The PDK used here is IHP SG13G2 with a modified .lib file: the timing, capacitance and power values were changed, while the .lef, .gds and wire RC files are unchanged. All results below are for the modified .lib, and differ from what the original PDK gives.

File: src/rtl/bridge_tx_scheduler.sv
// -----------------------------------------------------------------------------
// bridge_tx_scheduler
//
// Round-robin frame scheduler that shares one TX MAC between the port A and
// port B receive FIFOs. It waits until a FIFO holds a complete frame, pops
// that frame's length entry, reads exactly that many bytes and streams them to
// the MAC. After each forwarded frame it holds an inter-frame gap of IFG
// cycles. Frames whose length is 0 or outside [MIN_LEN, MAX_LEN] are read out
// of the FIFO without being forwarded, and they are counted in drop_cnt.
//
// Ports
//   clk, rst                 clock and synchronous active-high reset
//   a_frame_rdy/a_frame_len  FIFO A has a complete frame / its byte count
//   a_len_pop                one-cycle pulse that consumes the FIFO A length
//   a_read / a_data          FIFO A byte read strobe / data (valid next cycle)
//   b_*                      the same set of signals for FIFO B
//   tx_mac_ready             MAC can take a new frame (sampled in IDLE only)
//   tx_mac_data/tx_mac_valid byte stream to the MAC
//   grant                    port being served (0 = A, 1 = B), held when idle
//   busy                     high in every state except IDLE
//   drop_cnt                 dropped-frame count, saturating at 255
//   state_dbg                current FSM state, for debug and checkers
//
// Handshake: a frame is offered while *_frame_rdy is high, and *_frame_len is
// valid with it. It is accepted by the one-cycle *_len_pop pulse, and after
// that the FIFO must supply a byte on the cycle after each *_read. The MAC
// side has no per-byte backpressure. tx_mac_ready only gates the start of a
// frame, and each tx_mac_valid cycle carries one byte that the MAC must take.
// -----------------------------------------------------------------------------
module bridge_tx_scheduler #(
    parameter int LEN_W   = 11,
    parameter int IFG     = 12,
    parameter int MIN_LEN = 60,
    parameter int MAX_LEN = 1514
) (
    input  logic             clk,
    input  logic             rst,
    input  logic             a_frame_rdy,
    input  logic [LEN_W-1:0] a_frame_len,
    output logic             a_len_pop,
    output logic             a_read,
    input  logic [7:0]       a_data,
    input  logic             b_frame_rdy,
    input  logic [LEN_W-1:0] b_frame_len,
    output logic             b_len_pop,
    output logic             b_read,
    input  logic [7:0]       b_data,
    input  logic             tx_mac_ready,
    output logic [7:0]       tx_mac_data,
    output logic             tx_mac_valid,
    output logic             grant,
    output logic             busy,
    output logic [7:0]       drop_cnt,
    output logic [2:0]       state_dbg
);

    localparam int IFG_W = (IFG < 2) ? 1 : $clog2(IFG + 1);

    typedef enum logic [2:0] {
        S_IDLE  = 3'd0,
        S_GRANT = 3'd1,
        S_SEND  = 3'd2,
        S_DRAIN = 3'd3,
        S_IFG   = 3'd4
    } state_t;

    state_t           state;
    logic             last_grant;
    logic [LEN_W-1:0] len_q;
    logic [LEN_W-1:0] byte_cnt;
    logic [IFG_W-1:0] ifg_cnt;
    logic             rd_d1;       // a forwarded read happened last cycle
    logic             winner;      // port that wins arbitration in IDLE
    logic             len_bad;     // latched length must be drained

    assign state_dbg = state;

    // When both ports are ready, the port that was not served last time wins.
    always_comb begin
        winner = 1'b0;
        if (a_frame_rdy && b_frame_rdy) begin
            winner = ~last_grant;
        end else begin
            winner = b_frame_rdy;
        end
    end

    assign len_bad = (len_q < LEN_W'(MIN_LEN)) || (len_q > LEN_W'(MAX_LEN));

    always_ff @(posedge clk) begin
        if (rst) begin
            state        <= S_IDLE;
            grant        <= 1'b1;
            last_grant   <= 1'b1;
            a_len_pop    <= 1'b0;
            b_len_pop    <= 1'b0;
            a_read       <= 1'b0;
            b_read       <= 1'b0;
            tx_mac_valid <= 1'b0;
            tx_mac_data  <= 8'h00;
            busy         <= 1'b0;
            drop_cnt     <= 8'h00;
            len_q        <= '0;
            byte_cnt     <= '0;
            ifg_cnt      <= '0;
            rd_d1        <= 1'b0;
        end else begin
            a_len_pop <= 1'b0;
            b_len_pop <= 1'b0;

            // The read strobe and the state change on the same edge, so
            // looking at state here tells whether this read is forwarded
            // or drained. FIFO data arrives one cycle after the read, and
            // it is registered one cycle after that.
            rd_d1        <= (a_read || b_read) && (state == S_SEND);
            tx_mac_valid <= rd_d1;
            if (rd_d1) begin
                tx_mac_data <= grant ? b_data : a_data;
            end

            case (state)
                S_IDLE: begin
                    if (tx_mac_ready && (a_frame_rdy || b_frame_rdy)) begin
                        state      <= S_GRANT;
                        busy       <= 1'b1;
                        grant      <= winner;
                        last_grant <= winner;
                        a_len_pop  <= ~winner;
                        b_len_pop  <= winner;
                        len_q      <= winner ? b_frame_len : a_frame_len;
                    end
                end

                S_GRANT: begin
                    if (len_q == '0) begin
                        state <= S_IDLE;
                        busy  <= 1'b0;
                        if (drop_cnt != 8'hFF) begin
                            drop_cnt <= drop_cnt + 8'd1;
                        end
                    end else begin
                        byte_cnt <= len_q;
                        a_read   <= ~grant;
                        b_read   <= grant;
                        state    <= len_bad ? S_DRAIN : S_SEND;
                    end
                end

                S_SEND, S_DRAIN: begin
                    // byte_cnt holds the number of reads still owed,
                    // including the one issued this cycle.
                    if (byte_cnt <= LEN_W'(1)) begin
                        a_read <= 1'b0;
                        b_read <= 1'b0;
                        if (state == S_SEND) begin
                            state   <= S_IFG;
                            ifg_cnt <= IFG_W'(IFG);
                        end else begin
                            state <= S_IDLE;
                            busy  <= 1'b0;
                            if (drop_cnt != 8'hFF) begin
                                drop_cnt <= drop_cnt + 8'd1;
                            end
                        end
                    end else begin
                        byte_cnt <= byte_cnt - LEN_W'(1);
                    end
                end

                S_IFG: begin
                    if (ifg_cnt <= IFG_W'(1)) begin
                        state <= S_IDLE;
                        busy  <= 1'b0;
                    end else begin
                        ifg_cnt <= ifg_cnt - IFG_W'(1);
                    end
                end

                default: begin
                    state <= S_IDLE;
                    busy  <= 1'b0;
                end
            endcase
        end
    end

endmodule

File: config.mk
export PLATFORM = ihp-sg13g2
export DESIGN_NAME = bridge_tx_scheduler
export DESIGN_NICKNAME = d
export VERILOG_FILES = /design/src/rtl/bridge_tx_scheduler.sv
export SDC_FILE = /design/constraint.sdc
export NUM_CORES = 1
export LEC_CHECK = 0
export ABC_AREA = 1
export BUFFER_PORTS_ARGS = -buffer_cell sg13g2_buf_2
export CORE_MARGIN = 18
export CORE_UTILIZATION = 50
export CTS_BUF_LIST = sg13g2_buf_16
export DETAILED_ROUTE_END_ITERATION = 16
export LIB_FILES = /design/modified/sg13g2_stdcell_typ_1p20V_25C.lib
export PLACE_DENSITY = 0.85
export RECOVER_POWER = 50
export SETUP_SLACK_MARGIN = 0.2
export SLEW_MARGIN = 30
export SYNTH_ARGS = -nofsm -noshare
export SYNTH_HDL_FRONTEND = slang
export SYNTH_SLANG_ARGS = --single-unit
File: constraint.sdc
create_clock -name clk -period 1.1 [get_ports clk]
set_input_delay 0.165 -clock clk [delete_from_list [all_inputs] [get_ports clk]]
set_output_delay 0.165 -clock clk [all_outputs]
set_load 0.005 [all_outputs]
File: ihp-sg13g2_excerpts/config.mk
# From ihp-sg13g2/config.mk (excerpt)
# A value set with ?= is a default, which the design's own settings replace.
export DONT_USE_CELLS += \
sg13g2_lgcp_1 \
sg13g2_sighold \
sg13g2_slgcp_1 \
sg13g2_dfrbp_2
export IO_PLACER_V ?= Metal2
export IO_PLACER_H ?= Metal3
export MIN_ROUTING_LAYER    ?= Metal2
export MAX_ROUTING_LAYER    ?= Metal5
File: ihp-sg13g2_excerpts/tech.lef
# From ihp-sg13g2/lef/sg13g2_tech.lef (excerpt)
LAYER Metal2
  TYPE ROUTING ;
  DIRECTION VERTICAL ;
  PITCH 0.48 ;
  WIDTH 0.20 ;
END Metal2
LAYER Metal3
  TYPE ROUTING ;
  DIRECTION HORIZONTAL ;
  PITCH 0.42 ;
  WIDTH 0.20 ;
END Metal3
LAYER Metal4
  TYPE ROUTING ;
  DIRECTION VERTICAL ;
  PITCH 0.48 ;
  WIDTH 0.20 ;
END Metal4
LAYER Metal5
  TYPE ROUTING ;
  DIRECTION HORIZONTAL ;
  PITCH 0.42 ;
  WIDTH 0.20 ;
END Metal5
# From ihp-sg13g2/lef/sg13g2_stdcell.lef (excerpt)
SITE CoreSite
  CLASS CORE ;
  SIZE 0.48 BY 3.78 ;
END CoreSite
File: ihp-sg13g2_excerpts/setRC.tcl
# From ihp-sg13g2/setRC.tcl (excerpt)
# Resistance in kohm and capacitance in pF, per um of wire. Final timing uses extracted values instead.
set_layer_rc -layer Metal2 -resistance 2.53519E-03 -capacitance 1.69121E-04
set_layer_rc -layer Metal3 -resistance 1.54329E-03 -capacitance 1.82832E-04
set_layer_rc -layer Metal4 -resistance 6.31424E-04 -capacitance 1.66454E-04
set_layer_rc -layer Metal5 -resistance 6.84051E-04 -capacitance 8.57431E-05
set_wire_rc -signal -resistance 2.07259E-03 -capacitance 1.73072E-04
set_wire_rc -clock -resistance 2.48603E-03 -capacitance 1.44812E-04
File: ihp-sg13g2_excerpts/modified/cells.lib
/* modified .lib (not the original values) */
/* An excerpt, not the whole library; the values are the modified ones that the flow read. Cells:
   for some kinds of gate, the type with the most instances after synthesis of run 1. It also covers
   part of the worst setup path after layout of run 1. Some of that path's arcs have their delay
   table, with only the index points near the path's slews and loads. Further tables are examples,
   with their first few index points only. Other cells, attributes and tables are omitted. */
/* /design/modified/sg13g2_stdcell_typ_1p20V_25C.lib (modified) */
library (sg13g2_stdcell_typ_1p20V_25C) {
  delay_model : table_lookup;
  capacitive_load_unit (1,pf);
  leakage_power_unit : "1pW";
  time_unit : "1ns";
  voltage_unit : "1V";
  nom_voltage : 1.2;
  power_lut_template (POWER_7x7ds1) {
    variable_1 : input_transition_time;
    variable_2 : total_output_net_capacitance;
  }
  lu_table_template (TIMING_DELAY_7x7ds1) {
    variable_1 : input_net_transition;
    variable_2 : total_output_net_capacitance;
  }
  power_lut_template (passive_POWER_7x1ds1) {
    variable_1 : input_transition_time;
  }
  cell (sg13g2_a21oi_1) {
    area : 9.072;
    cell_leakage_power : 101.885;
    pin (Y) {
      direction : "output";
      function : "!((A1*A2)+B1)";
      max_capacitance : 0.3;
      timing () {
        related_pin : "A1";
        timing_sense : negative_unate;
        timing_type : combinational;
        cell_rise (TIMING_DELAY_7x7ds1) {
          index_1 ("0.0186, 0.0966");
          index_2 ("0.001, 0.0234, 0.039");
          values ( \
            "0.0450338, 0.171555, 0.257987", \
            "0.0697419, 0.202716, 0.289554" \
          );
        }
      }
    }
    pin (A1) {
      direction : "input";
      capacitance : 0.00325503;
    }
    pin (A2) {
      direction : "input";
      capacitance : 0.00329345;
    }
    pin (B1) {
      direction : "input";
      capacitance : 0.00310855;
    }
  }
  cell (sg13g2_and2_1) {
    area : 9.072;
    pin (X) {
      direction : "output";
      function : "(A*B)";
      max_capacitance : 0.3;
      timing () {
        related_pin : "A";
        timing_sense : positive_unate;
        timing_type : combinational;
        cell_rise (TIMING_DELAY_7x7ds1) {
          index_1 ("0.0186, 0.0966");
          index_2 ("0.001, 0.0234");
          values ( \
            "0.0450823, 0.0918558", \
            "0.0669713, 0.114407" \
          );
        }
      }
    }
    pin (A) {
      direction : "input";
      capacitance : 0.00264426;
    }
    pin (B) {
      direction : "input";
      capacitance : 0.00263756;
    }
  }
  cell (sg13g2_and3_1) {
    area : 12.7008;
    cell_leakage_power : 180.394;
    pin (X) {
      direction : "output";
      function : "(A*B*C)";
      max_capacitance : 0.3;
    }
    pin (A) {
      direction : "input";
      capacitance : 0.00263715;
    }
    pin (B) {
      direction : "input";
      capacitance : 0.00261499;
    }
    pin (C) {
      direction : "input";
      capacitance : 0.00262338;
    }
  }
  cell (sg13g2_buf_1) {
    area : 7.2576;
    cell_leakage_power : 114.73;
    pin (X) {
      direction : "output";
      function : "A";
      max_capacitance : 0.3;
    }
    pin (A) {
      direction : "input";
      capacitance : 0.00251236;
    }
  }
  cell (sg13g2_buf_2) {
    area : 9.072;
    pin (X) {
      direction : "output";
      function : "A";
      max_capacitance : 0.6;
      timing () {
        related_pin : "A";
        timing_sense : positive_unate;
        timing_type : combinational;
        cell_fall (TIMING_DELAY_7x7ds1) {
          index_1 ("0.0186, 0.0966, 0.174");
          index_2 ("0.001, 0.0468");
          values ( \
            "0.0579953, 0.11644", \
            "0.0924623, 0.152142", \
            "0.115123, 0.176612" \
          );
        }
      }
    }
    pin (A) {
      direction : "input";
      capacitance : 0.00290738;
    }
  }
  cell (sg13g2_dfrbpq_1) {
    area : 48.9888;
    cell_leakage_power : 510.516;
    pin (Q) {
      direction : "output";
      function : "IQ";
      max_capacitance : 0.3;
    }
    pin (CLK) {
      direction : "input";
      capacitance : 0.00310204;
      internal_power () {
        rise_power (passive_POWER_7x1ds1) {
          index_1 ("0.0186, 0.0966");
          values ( \
            "0.010384, 0.0100209" \
          );
        }
      }
    }
    pin (D) {
      direction : "input";
      capacitance : 0.00158997;
    }
    pin (RESET_B) {
      direction : "input";
      capacitance : 0.00569706;
    }
    ff (IQ,IQN) {
      clear : "RESET_B'";
      clocked_on : "CLK";
      next_state : "D";
    }
  }
  cell (sg13g2_dfrbpq_2) {
    area : 50.8032;
    pin (Q) {
      direction : "output";
      function : "IQ";
      max_capacitance : 0.6;
      timing () {
        related_pin : "CLK";
        timing_sense : non_unate;
        timing_type : rising_edge;
        cell_fall (TIMING_DELAY_7x7ds1) {
          index_1 ("0.0186, 0.0966, 0.174");
          index_2 ("0.001, 0.0468");
          values ( \
            "0.185144, 0.254378", \
            "0.226854, 0.296008", \
            "0.254954, 0.324102" \
          );
        }
      }
    }
    pin (CLK) {
      direction : "input";
      capacitance : 0.00311255;
    }
    pin (D) {
      direction : "input";
      capacitance : 0.00159407;
    }
    pin (RESET_B) {
      direction : "input";
      capacitance : 0.00574641;
    }
    ff (IQ,IQN) {
      clear : "RESET_B'";
      clocked_on : "CLK";
      next_state : "D";
    }
  }
  cell (sg13g2_inv_1) {
    area : 5.4432;
    cell_leakage_power : 54.1828;
    pin (Y) {
      direction : "output";
      function : "!(A)";
      max_capacitance : 0.3;
      timing () {
        related_pin : "A";
        timing_sense : negative_unate;
        timing_type : combinational;
        cell_rise (TIMING_DELAY_7x7ds1) {
          index_1 ("0.0186, 0.0966");
          index_2 ("0.001, 0.0234, 0.039");
          values ( \
            "0.0172743, 0.0713134, 0.107635", \
            "0.0334601, 0.106998, 0.144767" \
          );
        }
      }
    }
    pin (A) {
      direction : "input";
      capacitance : 0.00407178;
    }
  }
  cell (sg13g2_nand2_1) {
    area : 7.2576;
    cell_leakage_power : 56.8719;
    pin (Y) {
      direction : "output";
      function : "!(A*B)";
      max_capacitance : 0.3;
      internal_power () {
        related_pin : "B";
        rise_power (POWER_7x7ds1) {
          index_1 ("0.0186, 0.0966");
          index_2 ("0.001, 0.0234, 0.039");
          values ( \
            "0.00180306, 0.00193944, 0.00191662", \
            "0.00166205, 0.00181361, 0.00181841" \
          );
        }
      }
    }
    pin (A) {
      direction : "input";
      capacitance : 0.00386715;
    }
    pin (B) {
      direction : "input";
      capacitance : 0.00399068;
    }
  }
  cell (sg13g2_nand2_2) {
    area : 10.8864;
    pin (Y) {
      direction : "output";
      function : "!(A*B)";
      max_capacitance : 0.6;
      timing () {
        related_pin : "A";
        timing_sense : negative_unate;
        timing_type : combinational;
        cell_fall (TIMING_DELAY_7x7ds1) {
          index_1 ("0.0186, 0.0966");
          index_2 ("0.001, 0.0468");
          values ( \
            "0.0194313, 0.0899409", \
            "0.0340649, 0.118919" \
          );
        }
      }
    }
    pin (A) {
      direction : "input";
      capacitance : 0.00749277;
    }
    pin (B) {
      direction : "input";
      capacitance : 0.00765559;
    }
  }
  cell (sg13g2_nand3b_1) {
    area : 12.7008;
    pin (Y) {
      direction : "output";
      function : "!(!A_N*B*C)";
      max_capacitance : 0.3;
      timing () {
        related_pin : "C";
        timing_sense : negative_unate;
        timing_type : combinational;
        cell_fall (TIMING_DELAY_7x7ds1) {
          index_1 ("0.0186, 0.0966");
          index_2 ("0.001, 0.0234, 0.039");
          values ( \
            "0.0421643, 0.137418, 0.202668", \
            "0.0596552, 0.158866, 0.224466" \
          );
        }
      }
    }
    pin (A_N) {
      direction : "input";
      capacitance : 0.00297823;
    }
    pin (B) {
      direction : "input";
      capacitance : 0.00398394;
    }
    pin (C) {
      direction : "input";
      capacitance : 0.00400639;
    }
  }
  cell (sg13g2_nor2_1) {
    area : 7.2576;
    cell_leakage_power : 63.0219;
    pin (Y) {
      direction : "output";
      function : "!(A+B)";
      max_capacitance : 0.3;
      timing () {
        related_pin : "A";
        timing_sense : negative_unate;
        timing_type : combinational;
        cell_fall (TIMING_DELAY_7x7ds1) {
          index_1 ("0.0186, 0.0966");
          index_2 ("0.001, 0.0234");
          values ( \
            "0.021375, 0.0651606", \
            "0.0437212, 0.10476" \
          );
        }
      }
      internal_power () {
        related_pin : "B";
        rise_power (POWER_7x7ds1) {
          index_1 ("0.0186, 0.0966, 0.174");
          index_2 ("0.001, 0.0234");
          values ( \
            "0.00182498, 0.00216632", \
            "0.00175682, 0.00195938", \
            "0.00188272, 0.00194131" \
          );
        }
      }
    }
    pin (A) {
      direction : "input";
      capacitance : 0.00301027;
    }
    pin (B) {
      direction : "input";
      capacitance : 0.00288987;
    }
  }
  cell (sg13g2_o21ai_1) {
    area : 9.072;
    cell_leakage_power : 108.91;
    pin (Y) {
      direction : "output";
      function : "!((A1+A2)*B1)";
      max_capacitance : 0.3;
      timing () {
        related_pin : "A2";
        timing_sense : negative_unate;
        timing_type : combinational;
        cell_rise (TIMING_DELAY_7x7ds1) {
          index_1 ("0.0186, 0.0966");
          index_2 ("0.001, 0.0234");
          values ( \
            "0.0485416, 0.179582", \
            "0.0729548, 0.209153" \
          );
        }
      }
    }
    pin (A1) {
      direction : "input";
      capacitance : 0.00350641;
    }
    pin (A2) {
      direction : "input";
      capacitance : 0.00347422;
    }
    pin (B1) {
      direction : "input";
      capacitance : 0.00333802;
    }
  }
  cell (sg13g2_tiehi) {
    area : 7.2576;
    cell_leakage_power : 67.9373;
    pin (L_HI) {
      direction : "output";
      function : "1";
    }
  }
  cell (sg13g2_xnor2_1) {
    area : 14.5152;
    cell_leakage_power : 227.877;
    pin (Y) {
      direction : "output";
      function : "!(A^B)";
      max_capacitance : 0.3;
      timing () {
        related_pin : "A";
        timing_sense : non_unate;
        timing_type : combinational;
        cell_rise (TIMING_DELAY_7x7ds1) {
          index_1 ("0.0186, 0.0966, 0.174");
          index_2 ("0.001, 0.0234");
          values ( \
            "0.0549401, 0.188279", \
            "0.0827572, 0.220769", \
            "0.100038, 0.248831" \
          );
        }
      }
    }
    pin (A) {
      direction : "input";
      capacitance : 0.00685858;
    }
    pin (B) {
      direction : "input";
      capacitance : 0.00620774;
    }
  }
}
(results with the modified .lib)
# Word level (Yosys, flattened, before mapping)
# Index checks and enable logic that the tools add are counted.
# word_totals
register_bits,53
in_bits,43
output_inout_bits,26
word_cells,91
# op_classes
addsub,3
n_lt_le_gt_ge,4
eq_ne,14
mux,33
bitwise_logic,4
reduce_logical,19
# ops
op,n
$mux W8,5
$mux W11,3
$pmux W11 S2,1
$ne A2 B2 Y1 const B,9
$pmux W8 S2,1
$mux W3,4
$mux W4,3
$pmux W3 S4,1
$gt A11 B11 Y1 const B,1
$le A11 B1 Y1 const B,1
$logic_not A11 Y1,1
$lt A11 B6 Y1 const B,1
$sub A11 B1 Y11 const B,1
$mux W1,10
$reduce_and A3 Y1,3
$add A8 B1 Y8 const B,1
$ne A8 B8 Y1 const B,1
$pmux W4 S2,1
$reduce_and A4 Y1,2
$eq A3 B2 Y1 const B,2
$reduce_and A5 Y1,1
$le A4 B1 Y1 const B,1
$not A1 Y1,4
$pmux W1 S2,2
other kinds (12),17

# Longest topological paths before layout
# Gate-level depths: netlist of run 1.
# depth
word_depth,5
depth_mapped,11
depth_no_buf,11

# Least setup slack after synthesis of run 1
# No wires, ideal clock.
# synth_timing
path_type,reg2reg
startpoint,register byte_cnt[1]
endpoint,register byte_cnt[8]
setup_time_ns,0.131
arrival_time_ns,0.862
required_ns,0.969
slack_ns,0.107
stages_incl_launch_ff,10
n_path_buf,1
period_less_slack_ns,0.993
cell_sequence,dfrbpq_1 nor2_2 nand2_2 nor2_2 nand3_1 nand3_1 nand2_2 buf_4 o21ai_1 nor2_1
# synth_between
elab_chain_len,3
elab_cells_between_ends,6
cone_classes,add/sub: 1; order compare: 1; eq/ne: 1; mux: 2; reduce/logical: 1
# synth_rtl
element,line_no,source
start: declaration,70,logic [LEN_W-1:0] byte_cnt;
start signal: assignment,142,byte_cnt <= len_q;
start signal: assignment,166,byte_cnt <= byte_cnt - LEN_W'(1);
$sub A11 B1 Y11 or $le A11 B1 Y1 (tied branches),"166, 152",
$mux W11 or $ne A2 B2 Y1 (tied branches),--,
$pmux W11 S2 or $reduce_and A3 Y1 (tied branches),--,
# Several ways; a longest one is shown, not always the timed one. The select of a mux whose other input is x is not followed.
# A chain may end at the register's enable or synchronous reset.

# Worst setup path in the final report of run 1
# Same ends and word-level chain as after synthesis.

# The excerpt's cells in the synthesized netlist of run 1
# synth_cell_usage
cell,n,total_area_um2
nand2_1,88,638.7
inv_1,54,293.9
dfrbpq_1,53,2596.4
nor2_1,47,341.1
a21oi_1,37,335.7
o21ai_1,29,263.1
buf_1,10,72.6
and3_1,5,63.5
nand2_2,4,43.5
nand3b_1,3,38.1
buf_2,3,27.2
xnor2_1,2,29.0
and2_1,1,9.1
tiehi,1,7.3
other types (11),85,870.9
total,422,5630.1

# Slew, load and delay along the final worst setup path of run 1
# With extracted wires. A load is pins plus wire; the timer also models wire resistance, so a delay can differ from the table's value at that load.
# layout_launch
path_type,reg2reg
launch_clk_at_ns,0.1582
# layout_arcs
cell,pins,edge_in_out,wire_delay_in_ns,input_slew_ns,fanout,load_cap_pF,cell_delay_ns
dfrbpq_2,CLK to Q,rise to fall,0.0000,0.0239,4,0.0196,0.2159
buf_2,A to X,fall to fall,0.0002,0.0474,2,0.0125,0.0854
nor2_2,A to Y,fall to rise,0.0002,0.0305,1,0.0064,0.0504
and2_1,A to X,rise to rise,0.0001,0.0424,1,0.0115,0.0737
nand3b_1,C to Y,rise to fall,0.0002,0.0399,2,0.0117,0.0927
nand3_1,C to Y,fall to rise,0.0002,0.0848,4,0.0279,0.1017
nand2_2,A to Y,rise to fall,0.0008,0.0934,3,0.0363,0.0978
buf_8,A to X,fall to fall,0.0009,0.0889,3,0.0576,0.1106
buf_1,A to X,fall to fall,0.0007,0.0357,1,0.0066,0.0699
o21ai_1,A2 to Y,fall to rise,0.0001,0.0285,1,0.0064,0.0834
nor2_1,A to Y,rise to fall,0.0001,0.0820,1,0.0033,0.0454
# layout_path_end
arrival_time_ns,1.1887
required_ns,1.1319
slack_ns,-0.0568

(results with the modified .lib)
==> metrics.csv, run 1 <==
metric;value;unit
ys_ff_latch;53;
p_int;6.03;mW
finalWorstSetupSlack;-0.0568;ns
grtUsagemetal2;0.259;
numCtsBuffers;9;
r2r_cells;10;
dp_cells;572;
fin_crit;1.16;ns
max_freq;864;MHz
synth_comb_area_leader;simple AND/OR/NAND/NOR gates;
peakVddDrop;0.0273;V
grt_use_total;0.0928;
relSlewSlack;0.915;
synthMuxAreaShare;0;
gp_congestion;0.529;
drc;0;
tns;-0.364;ns
drv_slew;0;
cts.sinks;53;
fin_nets;672;
p_leak;244;nW
finalSetupViolCount;17;
cp-end-kind;flop;
final_core_util;0.768;
place.port_buffers;68;
die-area;20200;µm²
synth_compound_area_frac;0.139;
fin_cells;634;
multiInputGateArea;2880;µm²
min_path_cells;3;
clkLatencyLatePin;0.16;ns
die-width;142;µm
hp-start;a_frame_len[2];
grt_overflow;0;
critical_path.max_fanout;4;
wire_per_inst;23.4;µm
hold_path_end;len_q[2];
dp_hpwl;9560;µm
num_antenna_cells;0;
htreeDepth;3;
tightest_slew;0.213;ns
hold_viol_final;0;
row_count;27;
timing.max_cap.violations;0;
fin_hold_ws;0.185;ns
ys_types;25;
cts_tree;built;
drv_fanout;0;
via_per_inst;5.78;
violations;setup timing;
grt_util_metal4;0.00163;
combPwrFrac;0.445;
yosys.area_share.simple;0.314;
drt-initial-drc-count;331;
top_usage_layer;Metal2;
cp-start-kind;flop;
nWellTaps;0;
critPathKind;reg2reg;
initial_utilization;0.522;
r2r_slack;-0.06;ns
postSynthAreaPerCell;13.3;µm²
powerDensity;1120;nW/µm²
clock_path_buffers;2;
hp-class;in2reg;
fillers;420;
reg2reg_from;byte_cnt[1];
seq_area_frac_synth;0.461;
postPlaceCellArea;6870;µm²
num_vias;3662;
rsz0062_at_grt;yes;
layout-drive-gt1-share;0.298;
coreArea;10800;µm²
grt_start_max_net_pins;9;
final-seq-area;2630;µm²
cp.required;1.13;ns
path_clk_slew;0.02;ns
p_sw_frac;0.350;
critPathArrivalTime;1.19;ns
ant_nets;0;
metal3_usage;0.127;
rr_endpoint;byte_cnt[8];
synthXorXnorAreaFrac;0.00516;
fin_skew;0.00125;ns
grt_pass1_vias;3407;
wl;14800;µm
antenna_found_initial;0;
syn_to_final_growth;47.1;%
power.switching;3.25;mW
synth_cells;422;
design_area;8280;µm²
netlist_area;5630;µm²
io_pins;69;
ys_warn_count;1;
clock_power_share;0.198;
seqPwrFrac;0.357;
outcome;finished with violations;
die_y;142;µm
drtPass1Iterations;4;
root_buffer;buf_16;
finalCritPeriodShare;1.05;
grt_pass1_wl;21200;µm
==> synth_stat cells, drive strengths merged <==
master / number / area share
nand2b: 9 / 0.015
buf: 16 / 0.025
inv: 55 / 0.053
nand4: 1 / 0.0019
and3: 5 / 0.011
xnor2: 2 / 0.0052
a221oi: 11 / 0.028
o21ai: 29 / 0.047
tiehi: 1 / 0.0013
and2: 1 / 0.0016
a21o: 2 / 0.0045
nor3: 14 / 0.024
nand3: 21 / 0.034
nor2b: 18 / 0.029
nor2: 52 / 0.070
nand3b: 3 / 0.0068
nand2: 92 / 0.12
dfrbpq: 53 / 0.46
a21oi: 37 / 0.060
==> cells by family (layout without fill, tap and decap cells) <==
logic type | after synthesis | after routing
AND/OR/NAND/NOR | 216 | 216
AO/OA/AOI/OAI | 79 | 79
buffers and inverters | 71 | 231
flip-flops | 53 | 53
XOR/XNOR | 2 | 2
other | 1 | 53
==> metal layers <==
layer	part of all wire	wire length [µm]
Metal5	0	0
Metal4	0.084	1250
Metal3	0.37	5470
Metal2	0.55	8100
==> state kept, by name, indices dropped and copies added (netlist names), 3 cells and up <==
name         count
state_dbg        3
ifg_cnt          4
tx_mac_data      8
len_q           11
drop_cnt         8
byte_cnt        11
==> final cells by class <==
| type | count | area share |
|---|---|---|
| Inverter | 55 | 0.0394 |
| Clock inverter | 7 | 0.00460 |
| Sequential cell | 53 | 0.317 |
| Clock buffer | 9 | 0.0493 |
| Tie cell | 53 | 0.0465 |
| Timing Repair Buffer | 160 | 0.196 |
| Multi-Input combinational cell | 297 | 0.348 |
==> through the flow <==
step                setup slack, ns  power (mW)
floorplan                     0.115        5.25
global placement             0.0401        5.92
detailed placement          -0.0460        6.03
CTS                          0.0699        8.53
global route                 -0.105        9.73
finish                      -0.0568        9.28
==> worst max-delay path: stages, from the launching register on <==
cell	delay, ns
dfrbpq_2	0.22
buf_2	0.09
nor2_2	0.05
and2_1	0.07
nand3b_1	0.09
nand3_1	0.10
nand2_2	0.10
buf_8	0.11
buf_1	0.07
o21ai_1	0.08
nor2_1	0.05
==> how the worst max path moves through the flow <==
stage                     start          end  slack [ns]
floorplan           byte_cnt[1]  byte_cnt[8]        0.11
global placement    byte_cnt[0]  drop_cnt[3]        0.04
detailed placement  byte_cnt[0]  drop_cnt[0]       -0.05
CTS                 byte_cnt[1]  drop_cnt[0]        0.07
global route        byte_cnt[1]  drop_cnt[4]       -0.10
finish              byte_cnt[1]  byte_cnt[8]       -0.06
==> timing repair <==
item                       in CTS  in global routing
gates resized for setup        66                 66
hold endpoints to repair        0                  0
pin swaps                      28                 31
setup buffers                  29                 17
setup endpoints to repair      46                 47
hold buffers                    0                  0
==> power groups by stage <==
stage / logic [mW] / registers [mW] / clock network (mW)
6_report: 4.13 / 3.31 / 1.84
5_1_grt: 4.44 / 3.35 / 1.94
4_1_cts: 3.38 / 3.30 / 1.85
3_5_place_dp: 2.74 / 3.29 / 0
3_3_place_gp: 2.64 / 3.28 / 0
2_1_floorplan: 1.98 / 3.27 / 0
==> cells in the final DEF (no fill, tap or decap), types with 24 or more instances in the layout <==
cell and instances:
nand2_1 56, buf_1 81, buf_2 62, tiehi 53, nand2_2 36, o21ai_1 29
a21oi_1 24, dfrbpq_1 37, inv_1 55, nor2_1 35
Note: power is estimated with default switching activity, not from simulation.
==> run 2, diff against run 1 <==
--- a/config.mk
+++ b/config.mk
@@ -12,8 +12,8 @@
 export CTS_BUF_LIST = sg13g2_buf_16
 export DETAILED_ROUTE_END_ITERATION = 16
 export LIB_FILES = /design/modified/sg13g2_stdcell_typ_1p20V_25C.lib
-export PLACE_DENSITY = 0.85
-export RECOVER_POWER = 50
+export PLACE_DENSITY = 0.74
+export RECOVER_POWER = 100
 export SETUP_SLACK_MARGIN = 0.2
 export SLEW_MARGIN = 30
 export SYNTH_ARGS = -nofsm -noshare
(results with the modified .lib)
==> metrics.csv, run 2 (synthesis results as in run 1) <==
metric;value;unit
outcome;finished with violations;
violations;setup timing;
die_y;142;µm
crit_path_top_delay_cell;dfrbpq_2;
p_sw_frac;0.333;
cpPeakStageDelay;0.24;ns
place.port_buffers;68;
p_int;5.88;mW
tns;-0.00373;ns
cts.sinks;53;
finalWorstSetupSlack;-0.00373;ns
ant_nets;0;
grt_pass1_wl;19700;µm
critPathKind;reg2reg;
drv_fanout;0;
cts_tree;built;
timing.max_cap.violations;0;
fillers;482;
cts_hold_buf;0;
tightest_slew;0.185;ns
die-width;142;µm
hold_viol_final;0;
powerDensity;1090;nW/µm²
drc;0;
syn_to_final_growth;43.7;%
num_vias;3269;
layout-drive-gt1-share;0.262;
coreArea;10800;µm²
cp_cell_sequence;nor2_1 -> and2_1 -> nand3b_1 -> nand3_1 -> nand2_2 -> buf_2 -> buf_8 -> nand3b_1 -> nand2b_1 -> inv_1;
finalPower;8.81;mW
gp_congestion;0.541;
clkLatencyLatePin;0.16;ns
mostFrequentLayoutCell;buf_1;
drtPass1Iterations;4;
crit_top_cell;nand3b_1;
row_count;27;
grt_use_total;0.0866;
hp-class;in2reg;
fin_skew;0.00423;ns
io_pins;69;
fin_crit;1.10;ns
wl;12600;µm
grt_pass1_vias;3268;
relSlewSlack;0.926;
p_leak;241;nW
critPathArrivalTime;1.14;ns
clock_path_buffers;2;
fin_nets;676;
die-area;20200;µm²
drt-initial-drc-count;168;
finalCritPeriodShare;1.00;
top_regs;byte_cnt (11), len_q (11);
final_cell_mix;buf_1, nand2_1, buf_2;
drv_slew;0;
dp_hpwl;9180;µm
htreeDepth;3;
peakVddDrop;0.0209;V
antenna_found_initial;0;
rsz0062_at_grt;yes;
initial_utilization;0.522;
nWellTaps;0;
wire_per_inst;19.8;µm
root_buffer;buf_16;
cp-start-kind;flop;
grt_overflow;0;
combPwrFrac;0.420;
cp.required;1.14;ns
num_antenna_cells;0;
grt_start_max_net_pins;9;
seqPwrFrac;0.374;
critical_path.max_fanout;5;
via_per_inst;5.13;
clock_power_share;0.206;
power.switching;2.93;mW
finalSetupViolCount;1;
cp-end-kind;flop;
path_clk_slew;0.02;ns
max_freq;906;MHz
numCtsBuffers;9;
run 2: cell types whose count changed in the layout (fill, tap and decap cells not counted), moves of 2 or more:
cell / delta
buf_8: +2
a21oi_1: +6
dfrbpq_2: -3
nand2_1: +12
nand2_2: -12
buf_1: +2
a21oi_2: -6
buf_16: -4
dfrbpq_1: +3
buf_2: +4
run 2: repair_timing:
item                                    CTS  global route
pin swaps                                16            30
gates resized for setup                  40            55
endpoints found under the setup margin   43            49
setup buffers                            21            19
run 2: critical path: cells and delay by family, from the launching register on:
family	cells	cell delay (ns)
AND/OR/NAND/NOR	7	0.54
flip-flops	1	0.24
buffers and inverters	3	0.21
run 2: cell type report:
| cell class | count | area, µm² | share of cell area |
|---|---|---|---|
| inverter | 55 | 318 | 0.0392 |
| tie | 53 | 385 | 0.0475 |
| clock buffer | 9 | 408 | 0.0505 |
| multi-input combinational | 297 | 2790 | 0.345 |
| timing repair buffer | 164 | 1540 | 0.190 |
| sequential | 53 | 2620 | 0.324 |
| clock inverter | 6 | 32.7 | 0.00404 |
run 2: final timing paths:
kind	cells past startpoint	endpoint	from	slack, ns
max reg2reg	10	byte_cnt[10]	byte_cnt[2]	-0.004
min	3	len_q[7]	a_frame_len[7]	0.18
max	10	byte_cnt[10]	byte_cnt[2]	-0.004
min reg2reg	2	tx_mac_data[3]	tx_mac_data[3]	0.32
run 2: power groups by stage:
stage / Sequential [mW] / Clock (mW) / Combinational, mW
global placement: 3.27 / 0 / 2.72
global route: 3.33 / 1.92 / 4.06
floorplan: 3.27 / 0 / 1.98
detailed placement: 3.29 / 0 / 2.78
finish: 3.29 / 1.82 / 3.70
CTS: 3.29 / 1.84 / 3.22
run 2: per-layer routing:
layer,track usage,wire length (µm),vias up
Metal1,-,-,1774
Metal2,0.218,6860,1429
Metal3,0.136,5270,66
Metal4,0.00279,478,0
Metal5,0,0,-
run 2: per-stage QoR:
step	utilization	hold slack, ns	std cells	instance area, µm²	setup WS (ns)
3_3_place_gp	0.644	0.314	582	6940	0.0417
2_1_floorplan	-	0.280	474	6050	0.115
3_5_place_dp	0.644	0.317	582	6940	0.00642
6_report	0.751	0.180	637	8090	-0.00373
5_1_grt	0.751	0.163	637	8090	-0.0490
4_1_cts	0.715	0.168	618	7710	0.0689
